--- src/rtl/ctrl_pkg.sv ---
// Shared opcode map, control-bundle layout and select encodings for the
// 5-bit-opcode CPU control path.
package ctrl_pkg;
  localparam logic [4:0] OP_LLB  = 5'b01100;
  localparam logic [4:0] OP_LD   = 5'b01101;
  localparam logic [4:0] OP_ST   = 5'b01110;
  localparam logic [4:0] OP_PUSH = 5'b01111;
  localparam logic [4:0] OP_POP  = 5'b10000;
  localparam logic [4:0] OP_B    = 5'b10001;
  localparam logic [4:0] OP_BEQ  = 5'b10010;
  localparam logic [4:0] OP_JMP  = 5'b10011;
  localparam logic [4:0] OP_FUN  = 5'b10100;
  localparam logic [4:0] OP_RET  = 5'b10101;
  localparam logic [4:0] OP_RETI = 5'b10110;
  localparam logic [4:0] OP_ILL0 = 5'b10111;

  localparam logic [1:0] ALU_A_REG = 2'b00, ALU_A_SP  = 2'b01, ALU_A_PC    = 2'b10;
  localparam logic [1:0] ALU_B_REG = 2'b00, ALU_B_IMM = 2'b01, ALU_B_CONST = 2'b10;
  localparam logic [1:0] WB_DATA_NONE = 2'b00, WB_DATA_MEM = 2'b10, WB_DATA_ALU = 2'b11;
  localparam logic [1:0] WB_REG_RX = 2'b00, WB_REG_LR = 2'b01, WB_REG_ILR = 2'b10;
  localparam logic [1:0] REG0_RX = 2'b01, REG0_LR = 2'b10, REG0_ILR = 2'b11;
  localparam logic [1:0] IMM_NONE = 2'b00, IMM_LLB = 2'b01, IMM_JMP = 2'b10, IMM_VEC = 2'b11;

  typedef struct packed {
    logic       w_en;
    logic       mem_rd;
    logic       mem_wr;
    logic       sp_we;
    logic       mem_in_sel;
    logic       reg1_sel;
    logic [1:0] alu_a_sel;
    logic [1:0] alu_b_sel;
    logic       b;
    logic       beq;
    logic       jmp;
    logic       ret;
    logic [1:0] wb_data_sel;
    logic [1:0] wb_reg_sel;
    logic [1:0] reg0_sel;
    logic [1:0] imm_sel;
    logic       illegal;
  } ctrl_t;

  localparam int CTRL_W = $bits(ctrl_t);

  typedef enum logic {RUN = 1'b0, ISR = 1'b1} seq_state_t;
endpackage

--- src/rtl/ctrl_decode.sv ---
// Pure combinational opcode -> control bundle decode; int_op builds the
// INT pseudo-op bundle, which has no encoding in the opcode space.
module ctrl_decode import ctrl_pkg::*; #(
  parameter int OPW = 5
) (
  input  logic [OPW-1:0] opcode,
  input  logic           int_op,
  output ctrl_t          ctrl
);
  logic [4:0] op;
  logic       hi_bad, alu, push_pop;

  always_comb begin
    op       = opcode[4:0];
    hi_bad   = |(opcode >> 5);
    alu      = (op[4:3] == 2'b00) || (op[4:1] == 4'b0100);
    push_pop = (op == OP_PUSH) || (op == OP_POP);
    ctrl          = '0;
    ctrl.reg0_sel = REG0_RX;
    if (int_op) begin
      ctrl.w_en       = 1'b1;
      ctrl.alu_a_sel  = ALU_A_PC;
      ctrl.alu_b_sel  = ALU_B_CONST;
      ctrl.jmp        = 1'b1;
      ctrl.wb_reg_sel = WB_REG_ILR;
      ctrl.imm_sel    = IMM_VEC;
    end else if (hi_bad || op >= OP_ILL0) begin
      // Illegal leaves every enable clear; only the flag is raised.
      ctrl.illegal = 1'b1;
    end else begin
      ctrl.w_en       = alu || op inside {OP_LLB, OP_LD, OP_POP, OP_FUN};
      ctrl.mem_rd     = op inside {OP_LD, OP_POP};
      ctrl.mem_wr     = op inside {OP_ST, OP_PUSH};
      ctrl.sp_we      = push_pop;
      ctrl.mem_in_sel = (op == OP_PUSH);
      ctrl.reg1_sel   = ctrl.mem_rd || ctrl.mem_wr;
      if (push_pop)          ctrl.alu_a_sel = ALU_A_SP;
      else if (op == OP_FUN) ctrl.alu_a_sel = ALU_A_PC;
      if (op inside {5'b00001, 5'b00011, 5'b00100, 5'b00101, 5'b00110, OP_LLB, OP_LD, OP_ST})
        ctrl.alu_b_sel = ALU_B_IMM;
      else if (push_pop || op == OP_FUN)
        ctrl.alu_b_sel = ALU_B_CONST;
      ctrl.b   = (op == OP_B);
      ctrl.beq = (op == OP_BEQ);
      ctrl.jmp = op inside {OP_JMP, OP_FUN};
      ctrl.ret = op inside {OP_RET, OP_RETI};
      if (alu || op == OP_LLB)             ctrl.wb_data_sel = WB_DATA_ALU;
      else if (op inside {OP_LD, OP_POP})  ctrl.wb_data_sel = WB_DATA_MEM;
      if (op == OP_FUN) ctrl.wb_reg_sel = WB_REG_LR;
      if (op == OP_RET)       ctrl.reg0_sel = REG0_LR;
      else if (op == OP_RETI) ctrl.reg0_sel = REG0_ILR;
      if (op inside {OP_JMP, OP_FUN}) ctrl.imm_sel = IMM_JMP;
      else if (op == OP_LLB)          ctrl.imm_sel = IMM_LLB;
    end
  end
endmodule

--- src/rtl/ctrl_pipe.sv ---
// ID/EX control register with stall/flush plus the interrupt-entry
// sequencer that injects INT and blocks nesting until RETI retires.
module ctrl_pipe import ctrl_pkg::*; #(
  parameter int                 OPW        = 5,
  parameter int                 NUM_IRQ    = 4,
  parameter int                 VEC_W      = 16,
  parameter logic [VEC_W-1:0]   VEC_BASE   = 16'h0010,
  parameter int                 VEC_STRIDE = 4
) (
  input  logic                   clk,
  input  logic                   rst_n,
  input  logic                   id_valid,
  input  logic [OPW-1:0]         id_opcode,
  input  logic                   stall,
  input  logic                   flush,
  input  logic [NUM_IRQ-1:0]     irq,
  input  logic [NUM_IRQ-1:0]     irq_mask,
  output logic                   id_ready,
  output logic                   ex_valid,
  output logic [CTRL_W-1:0]      ex_ctrl,
  output logic                   irq_take,
  output logic [((NUM_IRQ > 1) ? $clog2(NUM_IRQ) : 1)-1:0] irq_id,
  output logic [VEC_W-1:0]       irq_vec,
  output logic                   in_isr
);
  localparam int ID_W = (NUM_IRQ > 1) ? $clog2(NUM_IRQ) : 1;

  ctrl_t        dec_ctrl, int_ctrl, ex_q;
  seq_state_t   state;
  logic [NUM_IRQ-1:0] pending;
  logic [ID_W-1:0]    pend_id;
  logic         redirect_in_ex, reti_in_ex, inject;

  ctrl_decode #(.OPW(OPW)) u_dec (.opcode(id_opcode), .int_op(1'b0), .ctrl(dec_ctrl));
  ctrl_decode #(.OPW(OPW)) u_int (.opcode('0),        .int_op(1'b1), .ctrl(int_ctrl));

  always_comb begin
    pend_id = '0;
    for (int i = NUM_IRQ-1; i >= 0; i--)
      if (pending[i]) pend_id = ID_W'(i);
  end

  assign pending        = irq & irq_mask;
  // A redirect already in EX must reach the datapath before INT displaces it.
  assign redirect_in_ex = ex_valid && (ex_q.b || ex_q.beq || ex_q.jmp || ex_q.ret);
  assign reti_in_ex     = ex_valid && (ex_q.reg0_sel == REG0_ILR);
  assign inject         = (state == RUN) && (|pending) && !stall && !flush && !redirect_in_ex;
  assign irq_take       = inject;
  assign id_ready       = !stall && !flush && !inject;
  assign ex_ctrl        = ex_q;
  assign in_isr         = (state == ISR);

  always_ff @(posedge clk or negedge rst_n) begin
    if (!rst_n) begin
      ex_valid <= 1'b0;
      ex_q     <= '0;
      state    <= RUN;
      irq_id   <= '0;
      irq_vec  <= VEC_BASE;
    end else begin
      if (flush) begin
        ex_valid <= 1'b0;
        ex_q     <= '0;
      end else if (!stall) begin
        ex_valid <= inject ? 1'b1 : id_valid;
        ex_q     <= inject ? int_ctrl : dec_ctrl;
      end
      if (inject) begin
        state   <= ISR;
        irq_id  <= pend_id;
        irq_vec <= VEC_BASE + VEC_W'(int'(pend_id) * VEC_STRIDE);
      end else if (state == ISR && reti_in_ex && !stall && !flush) begin
        state <= RUN;
      end
    end
  end
endmodule

--- config.mk ---
export PLATFORM = ihp-sg13g2
export DESIGN_NAME = ctrl_pipe
export DESIGN_NICKNAME = d
export VERILOG_FILES = /design/src/rtl/ctrl_pkg.sv /design/src/rtl/ctrl_decode.sv /design/src/rtl/ctrl_pipe.sv
export SDC_FILE = /design/constraint.sdc
export NUM_CORES = 1
export LEC_CHECK = 0
export BUFFER_PORTS_ARGS = -buffer_cell sg13g2_buf_4
export CORE_ASPECT_RATIO = 1.1
export CORE_UTILIZATION = 53
export CTS_CLUSTER_SIZE = 4
export DETAILED_ROUTE_END_ITERATION = 10
export GPL_ROUTABILITY_DRIVEN = 0
export MAX_ROUTING_LAYER = Metal4
export PLACE_DENSITY = 0.76
export SLEW_MARGIN = 40
export SYNTH_ARGS = -nofsm -noshare
export SYNTH_HDL_FRONTEND = slang
export SYNTH_HIERARCHICAL = 1
export SYNTH_SLANG_ARGS = --single-unit
--- constraint.sdc ---
create_clock -name clk -period 1.4 [get_ports clk]
set_input_delay 0.21 -clock clk [delete_from_list [all_inputs] [get_ports clk]]
set_output_delay 0.21 -clock clk [all_outputs]
set_load 0.01 [all_outputs]
==> results.yml, run 1 <==
detailed_routing:
  finalWirelength_um: 8150
  metal3_length_um: 3590
  drc: 0
  vias_per_cell: 5.85
  route.metal4.wl_um: 305
  wl_metal2_um: 4260
  ant_nets: 0
  wl_per_cell_um: 21.7
  drt_iter0_markers: 126
  first_pass_iters: 4
  dr_total_vias: 2201
timing:
  fin_skew_ns: 0.00188
  post-route-period-util_pct: 92.3
  setup_violations: 0
  min_period_ns: 1.29
  relSlewSlack_pct: 90.6
  finalSetupTns_ns: 0
  tightestPinTransition_ns: 0.237
  fmax_mhz: 774
  final-max-slew-violation-count: 0
  hold_viol: 0
  rsz0062_at_grt: "no"
  fanout_violations: 0
critical_path:
  critical_path_required_ns: 1.19
  cp.depth: 5
  worstPathMaxFanout: 4
  rrSetupSlack_ns: 0.11
  crit_type: "register to output port"
  cpPeakStageDelay_ns: 0.22
  path_buf_inv: 2
  startpoint_type: "register"
  cp-end-kind: "output port"
  crit_arrival_ns: 1.08
  path_cells: "or4_1 > a221oi_1 > buf_2 > nor2b_1 > buf_4"
  reg2regPathDepth: 7
  crit_start: "ex_ctrl[10]"
  crit_end: "id_ready"
  critPathSlowestCell: "or4_1"
  worst_r2r_endpoint: "ex_ctrl[1]"
  cp_top_family: "simple AND/OR/NAND/NOR gates"
  r2r_start: "ex_ctrl[10]"
pwr:
  peakVddDrop_mv: 3.84
  powerDensity_mw_per_mm2: 404
  power.leakage_nw: 174
final_layout:
  synthToLayoutAreaGrowth_pct: 17.6
  drive_gt1_share_pct: 18.4
  post-route-util_pct: 66.2
  diodes: 0
  fillers: 392
  finalNetCount: 395
cts:
  cts-buffers-inserted: 5
  cts_root_buf: "buf_4"
  cts_tree: "done"
  path_clk_slew_ns: 0.05
  post-cts-setup-buffer-count: 0
  cts.sinks: 27
  ctsHoldBuffers: 0
  cts_resized: 0
  insertion_delay_ns: 0.20
  htreeDepth: 2
  clk_path_buf_depth: 2
synth:
  synth_cell_types: 30
  syn_area_mm2: 0.00404
  syn_inst: 305
  ys_seq_area_share_pct: 32.8
  ys_ff_latch: 27
  syn-mean-instance-area_um2: 13.2
  yosys_warnings: 5
run:
  maxCapViolations: 0
floorplanning:
  placementRows: 23
  die-height_um: 127
  die_w_um: 118
  die-area_mm2: 0.0150
  tap_cells: 0
  initial_core_util_pct: 56.3
  io_pins: 63
  core_area_mm2: 0.00718
placement:
  hpwl_um: 6830
  port_buffers: 48
global_route:
  grt_pass1_vias: 2145
  grt_overflow_total: 0
  grtUsageTotal_pct: 10.5
  grt_pass1_wl_um: 12900
  grt_antenna_before_repair: 0
  grt_max_degree: 11
worst_hold_path:
  hold_path.class: "input pin to register"
run_status:
  status: "finished, final reports clean"
## synthesized netlist by cell type
cell type | number | area (um2)
a21oi_1 | 40 | 363
buf_1 | 31 | 225
inv_1 | 30 | 163
dfrbpq_1 | 27 | 1320
nand2b_1 | 27 | 245
a221oi_1 | 24 | 348
nand2_1 | 20 | 145
nand3_1 | 15 | 136
nor2_1 | 15 | 109
or2_1 | 8 | 72.6
buf_2 | 7 | 63.5
buf_4 | 6 | 87.1
nor3_1 | 6 | 54.4
nor4_1 | 6 | 65.3
a21oi_2 | 5 | 72.6
a22oi_1 | 5 | 54.2
buf_8 | 5 | 118
o21ai_1 | 5 | 45.4
nor2b_1 | 4 | 36.3
mux2_1 | 3 | 54.4
nand4_1 | 3 | 32.7
buf_16 | 2 | 90.7
nand3b_1 | 2 | 25.4
nor2b_2 | 2 | 25.4
xnor2_1 | 2 | 29.0
a21o_1 | 1 | 12.7
or3_1 | 1 | 12.7
or4_1 | 1 | 14.5
tiehi | 1 | 7.26
tielo | 1 | 7.26
## worst min path at each step
| stage | from | slack (ns) | depth (start not counted) | end |
|---|---|---|---|---|
| after floorplan | irq_id[1] | 0.29 | 2 | irq_id[1] |
| after global placement | irq_id[1] | 0.29 | 2 | irq_id[1] |
| after detailed placement | ex_ctrl[16] | 0.30 | 2 | ex_ctrl[16] |
| after CTS | flush | 0.16 | 2 | ex_ctrl[9] |
| after global routing | flush | 0.15 | 2 | ex_ctrl[9] |
| final | flush | 0.16 | 2 | ex_ctrl[9] |
## sequential cells by signal (all words and copies together) (netlist names)
signal    cells
ex_valid      1
in_isr        1
ex_ctrl      23
irq_id        2
## where the power goes
part | switching (mW) | internal, mW | total, mW
registers | 0.0363 | 1.14 | 1.17
logic | 0.221 | 0.226 | 0.447
clock network | 0.164 | 0.134 | 0.299
## worst register-to-register path: stages, from the launching register on
cell and delay [ns]:
dfrbpq_2 0.20, or4_1 0.22, a221oi_1 0.20, buf_4 0.17
buf_4 0.11, buf_2 0.08, a21oi_1 0.06, a221oi_1 0.12
## metrics by stage
stage                     setup slack [ns]  cells  cell area [um2]  hold WS, ns  power, mW
final                                0.107    376             4750        0.159       1.92
after floorplan                      0.295    342             4310        0.294       1.46
after global routing               0.00382    376             4750        0.154       2.00
after detailed placement            0.0880    370             4660        0.305       1.62
after CTS                           0.0460    376             4740        0.157       1.91
after global placement               0.147    370             4660        0.291       1.61
## routing by layer
metal	up-vias	part of all wire [%]	GRT usage (%)
Metal4	0	3.7	0.256
Metal5	-	0	-
Metal1	1149	-	-
Metal2	987	52	19.9
Metal3	65	44	11.1
## cell usage in the layout, fill, tap and decap left out, types with 3 or more instances in the layout
cell / count
buf_4: 55
a21oi_1: 40
tielo: 34
inv_1: 31
nand2b_1: 27
dfrbpq_1: 26
a221oi_1: 24
buf_1: 23
nand2_1: 20
nor2_1: 15
nand3_1: 15
or2_1: 8
buf_2: 6
nor3_1: 6
nor4_1: 6
a22oi_1: 5
a21oi_2: 5
o21ai_1: 5
tiehi: 5
nor2b_1: 4
nand4_1: 3
mux2_1: 3
## logic make-up after synthesis
| kind of cell | count (synthesis) | synth area share [%] |
|---|---|---|
| AOI/OAI and AO/OA | 80 | 22.2 |
| xor gates and xnor gates | 2 | 0.719 |
| buffers and inverters | 81 | 18.5 |
| DFF | 27 | 32.8 |
| muxes | 3 | 1.35 |
| other | 2 | 0.359 |
| and+or+nand+nor | 110 | 24.1 |
## area by class of cell
cell class	instances	area (um2)	share of cell area [%]
flip-flops and latches	27	1320	27.9
clock buffers	5	72.6	1.53
inverters	30	163	3.44
tie cells	39	283	5.96
multi-input cells	195	1950	41.1
clock inverters	1	5.44	0.115
repair buffers	79	947	19.9
Note: power is estimated with default switching activity, not from simulation.
==> inputs of run 2 (changes only) <==
--- a/config.mk
+++ b/config.mk
@@ -11,7 +11,6 @@
 export CTS_CLUSTER_SIZE = 4
 export DETAILED_ROUTE_END_ITERATION = 10
 export GPL_ROUTABILITY_DRIVEN = 0
-export MAX_ROUTING_LAYER = Metal4
 export PLACE_DENSITY = 0.76
 export SLEW_MARGIN = 40
 export SYNTH_ARGS = -nofsm -noshare
==> run 2 against run 1 <==
  * Core utilization did not move
  * Clock power barely moved
  * Critical path depth rose by 2
  * Largest cell class unchanged
  * Combinational power barely moved
  * Sequential share of layout area did not move
  * Power barely moved
  * Clock-buffer cell count did not move
  * Final cell count did not move
  * Maximum frequency rose by 0.17%
==> results.yml, run 2 (synthesis results as in run 1) <==
run_status:
  status: "finished, final reports clean"
cts:
  cts.sinks: 27
  path_clk_slew_ns: 0.05
  cts-buffers-inserted: 5
  cts_tree: "done"
  insertion_delay_ns: 0.20
  cts_root_buf: "buf_4"
  ctsHoldBuffers: 0
  clk_path_buf_depth: 2
  htreeDepth: 2
critical_path:
  r2r_start: "ex_ctrl[10]"
  cp-end-kind: "register"
  reg2regPathDepth: 7
  worst_r2r_endpoint: "ex_ctrl[1]"
  startpoint_type: "register"
  worstPathMaxFanout: 8
  critical_path_required_ns: 1.46
  crit_type: "register to register"
  crit_arrival_ns: 1.35
  rrSetupSlack_ns: 0.11
global_route:
  grt_overflow_total: 0
  grt_pass1_vias: 2119
  grt_antenna_before_repair: 0
  grt_pass1_wl_um: 12900
  grt_max_degree: 11
  grtUsageTotal_pct: 7.52
timing:
  fin_skew_ns: 0.00147
  fanout_violations: 0
  tightestPinTransition_ns: 0.234
  hold_viol: 0
  rsz0062_at_grt: "no"
  min_period_ns: 1.29
  relSlewSlack_pct: 90.7
  holdWs_ns: 0.160
  finalSetupTns_ns: 0
  post-route-period-util_pct: 92.2
  fmax_mhz: 775
  final-max-slew-violation-count: 0
  setup_violations: 0
  layout_setup_ws_ns: 0.110
run:
  maxCapViolations: 0
worst_hold_path:
  worstHoldEndpoint: "ex_ctrl[9]"
  hold_path.class: "input pin to register"
  hold_path_startpoint: "flush"
  hold_depth: 2
final_layout:
  final_common_cell: "buf_4"
  fillers: 392
  synthToLayoutAreaGrowth_pct: 17.6
  drive_gt1_share_pct: 18.4
  post-route-util_pct: 66.2
  largest_reg_flops: 23
  layout_common_cells: "55 x buf_4, 40 x a21oi_1, 34 x tielo"
  finalNetCount: 395
  diodes: 0
placement:
  hpwl_um: 6830
  place_ws_ns: 0.0880
  port_buffers: 48
floorplanning:
  core_area_mm2: 0.00718
  io_pins: 63
  die-area_mm2: 0.0150
  die-height_um: 127
  tap_cells: 0
  placementRows: 23
  initial_core_util_pct: 56.3
  die_w_um: 118
detailed_routing:
  vias_per_cell: 5.81
  wl_per_cell_um: 21.7
  metal3_length_um: 3610
  first_pass_iters: 4
  drt_iter0_markers: 156
  wl_metal2_um: 4320
  ant_nets: 0
  dr_total_vias: 2185
  finalWirelength_um: 8160
  route.metal4.wl_um: 238
  drc: 0
pwr:
  powerDensity_mw_per_mm2: 404
  power.leakage_nw: 174
  peakVddDrop_mv: 3.84
  total_power_mw: 1.92
run 2: cell counts in the layout (fill, tap and decap cells not counted):
No cell type changed its count.
run 2: metal layers:
| layer | vias up | GRT usage [%] | part of all wire [%] |
|---|---|---|---|
| Metal3 | 55 | 11.1 | 44 |
| Metal4 | 0 | 0 | 2.9 |
| Metal5 | - | 0 | 0 |
| Metal1 | 1152 | - | - |
| Metal2 | 978 | 20.1 | 53 |
run 2: power breakdown:
group	switching [mW]	internal, mW
Sequential	0.0364	1.14
Combinational	0.221	0.226
Clock	0.163	0.134
run 2: layout make-up:
| cell class | instances | area [um2] | share of cell area, % |
|---|---|---|---|
| multi-input cells | 195 | 1950 | 41.1 |
| flip-flops and latches | 27 | 1320 | 27.9 |
| repair buffers | 79 | 947 | 19.9 |
| tie cells | 39 | 283 | 5.96 |
| inverters | 30 | 163 | 3.44 |
| clock buffers | 5 | 72.6 | 1.53 |
| clock inverters | 1 | 5.44 | 0.115 |
run 2: worst max-delay path by stage:
| stage | to | from | cells after the start | slack, ns |
|---|---|---|---|---|
| final | ex_ctrl[1] | ex_ctrl[10] | 7 | 0.11 |
| after global routing | id_ready | ex_ctrl[10] | 5 | 0.004 |
| after CTS | id_ready | ex_ctrl[10] | 5 | 0.05 |
| after detailed placement | ex_ctrl[6] | ex_ctrl[10] | 6 | 0.09 |
| after global placement | ex_ctrl[1] | ex_ctrl[10] | 7 | 0.15 |
| after floorplan | ex_ctrl[22] | ex_ctrl[10] | 6 | 0.29 |
run 2: worst max-delay path, stage by stage, from the launching register on:
cell      delay, ns
dfrbpq_2       0.20
or4_1          0.22
a221oi_1       0.19
buf_4          0.17
buf_4          0.11
buf_2          0.08
a21oi_1        0.07
a221oi_1       0.12
run 2: repair_timing:
| item | CTS | global route |
|---|---|---|
| setup buffers | 0 | 0 |
| gates resized for setup | 0 | 6 |
| hold endpoints to repair | 0 | 0 |
| endpoints found under the setup margin | 0 | 9 |
run 2: stage by stage:
step | instances | area, um2
floorplan | 342 | 4310
global placement | 370 | 4660
detailed placement | 370 | 4660
CTS | 376 | 4740
global route | 376 | 4750
finish | 376 | 4750
==> inputs of run 3 (changes only) <==
--- a/config.mk
+++ b/config.mk
@@ -7,7 +7,9 @@
 export LEC_CHECK = 0
 export BUFFER_PORTS_ARGS = -buffer_cell sg13g2_buf_4
 export CORE_ASPECT_RATIO = 1.1
+export CORE_MARGIN = 35
 export CORE_UTILIZATION = 53
+export CTS_BUF_LIST = sg13g2_buf_4 sg13g2_buf_8 sg13g2_buf_16
 export CTS_CLUSTER_SIZE = 4
 export DETAILED_ROUTE_END_ITERATION = 10
 export GPL_ROUTABILITY_DRIVEN = 0
==> run 3 against run 2 <==
  * Clock power down 4%
  * Sequential share of layout area down 0.40 points
  * Die area up 65%
  * Via count up 3.7%
  * First-iteration DRC count up 12%
  * Critical path depth up 1
  * Clock skew up 0.0036 ns
  * Critical endpoint is now ex_ctrl[8]
  * Largest cell class unchanged
==> results.yml, run 3 (synthesis results as in run 1) <==
run_status:
  status: "finished, final reports clean"
cts:
  cts.sinks: 27
  cts-buffers-inserted: 5
  insertion_delay_ns: 0.19
  clk_path_buf_depth: 2
  path_clk_slew_ns: 0.05
  htreeDepth: 2
  cts_tree: "done"
  cts_root_buf: "buf_4"
detailed_routing:
  first_pass_iters: 4
  routed.top_layer: "Metal4"
  ant_nets: 0
  finalWirelength_um: 9620
  wl_metal2_um: 5070
  metal3_length_um: 4290
  wl_per_cell_um: 25.2
  drt_iter0_markers: 175
  drc: 0
  vias_per_cell: 5.94
  dr_total_vias: 2265
  route.metal4.wl_um: 257
timing:
  rsz0062_at_grt: "no"
  tightestPinTransition_ns: 0.284
  fmax_mhz: 764
  setup_violations: 0
  post-route-period-util_pct: 93.5
  holdWs_ns: 0.178
  fanout_violations: 0
  relSlewSlack_pct: 88.7
  hold_viol: 0
  fin_skew_ns: 0.00505
  layout_setup_ws_ns: 0.0907
  finalSetupTns_ns: 0
  final-max-slew-violation-count: 0
  min_period_ns: 1.31
global_route:
  grt_pass1_wl_um: 14400
  grt_pass1_vias: 2187
  grt_max_degree: 11
  grtUsageTotal_pct: 5.06
  grt_antenna_before_repair: 0
  grt_overflow_total: 0
critical_path:
  cpPeakStageDelay_ns: 0.22
  crit_type: "register to register"
  cp-end-kind: "register"
  startpoint_type: "register"
  path_cells: "or4_1 > a221oi_1 > buf_2 > buf_4 > buf_8 > buf_2 > nand2b_1 > a221oi_1"
  path_buf_inv: 4
  crit_arrival_ns: 1.37
  worstPathMaxFanout: 8
  crit_end: "ex_ctrl[8]"
  reg2regPathDepth: 8
  worst_r2r_endpoint: "ex_ctrl[8]"
  cp_top_family: "buffers and inverters"
  critical_path_required_ns: 1.46
  rrSetupSlack_ns: 0.09
  critPathSlowestCell: "or4_1"
  crit_start: "ex_ctrl[10]"
  cp.depth: 8
  r2r_start: "ex_ctrl[10]"
final_layout:
  diodes: 0
  largest_reg_flops: 23
  post-route-util_pct: 66.9
  stdcell_count: 381
  drive_gt1_share_pct: 18.9
  final_common_cell: "buf_4"
  layout_common_cells: "56 x buf_4, 40 x a21oi_1, 34 x tielo"
  finalNetCount: 400
  synthToLayoutAreaGrowth_pct: 19.5
  fin_area_mm2: 0.00483
placement:
  placed_area_mm2: 0.00471
  placed_cells_incl_taps: 374
  hpwl_um: 8220
  port_buffers: 48
  place_ws_ns: -0.0188
floorplanning:
  tap_cells: 0
  die-area_mm2: 0.0248
  core_area_mm2: 0.00722
  die-height_um: 162
  placementRows: 23
  initial_core_util_pct: 55.9
  die_w_um: 153
  io_pins: 63
worst_hold_path:
  hold_path.class: "input pin to register"
run:
  maxCapViolations: 0
pwr:
  power.leakage_nw: 172
  total_power_mw: 1.94
  powerDensity_mw_per_mm2: 401
  peakVddDrop_mv: 3.72
run 3: changes by cell type in the layout (fill, tap and decap cells not counted), sizes merged:
cell  before  now
buf       84   89
run 3: layer usage:
metal	up-vias	global-route usage, %
Metal3	44	8.20
Metal5	-	0
Metal4	0	0.247
Metal2	1062	12.2
Metal1	1159	-
run 3: layout make-up:
| class | instances | area (um2) |
|---|---|---|
| sequential | 27 | 1330 |
| multi-input combinational | 195 | 1950 |
| inverter | 30 | 163 |
| timing repair buffer | 84 | 1020 |
| clock buffer | 5 | 72.6 |
| clock inverter | 1 | 5.44 |
| fill | 399 | 2390 |
| tie | 39 | 283 |
run 3: timing repair:
| action | in CTS | in global routing |
|---|---|---|
| setup buffers | 1 | 0 |
| gates cloned | 0 | 0 |
| gates resized for setup | 0 | 9 |
| hold buffers | 0 | 0 |
| pin swaps | 0 | 1 |
| setup endpoints to repair | 3 | 16 |
run 3: worst min-delay path by stage:
stage,start,end,slack [ns],depth (start not counted)
finish,flush,ex_ctrl[12],0.18,2
global route,flush,ex_ctrl[11],0.17,2
CTS,flush,ex_ctrl[12],0.17,2
detailed placement,irq_id[1],irq_id[1],0.29,2
global placement,irq_id[1],irq_id[1],0.30,2
floorplan,irq_id[1],irq_id[1],0.29,2
run 3: where the power goes:
group	total, mW	switching (mW)	internal (mW)
Clock	0.287	0.152	0.134
Sequential	1.18	0.0365	1.14
Combinational	0.475	0.239	0.236
Total	1.94	0.428	1.51
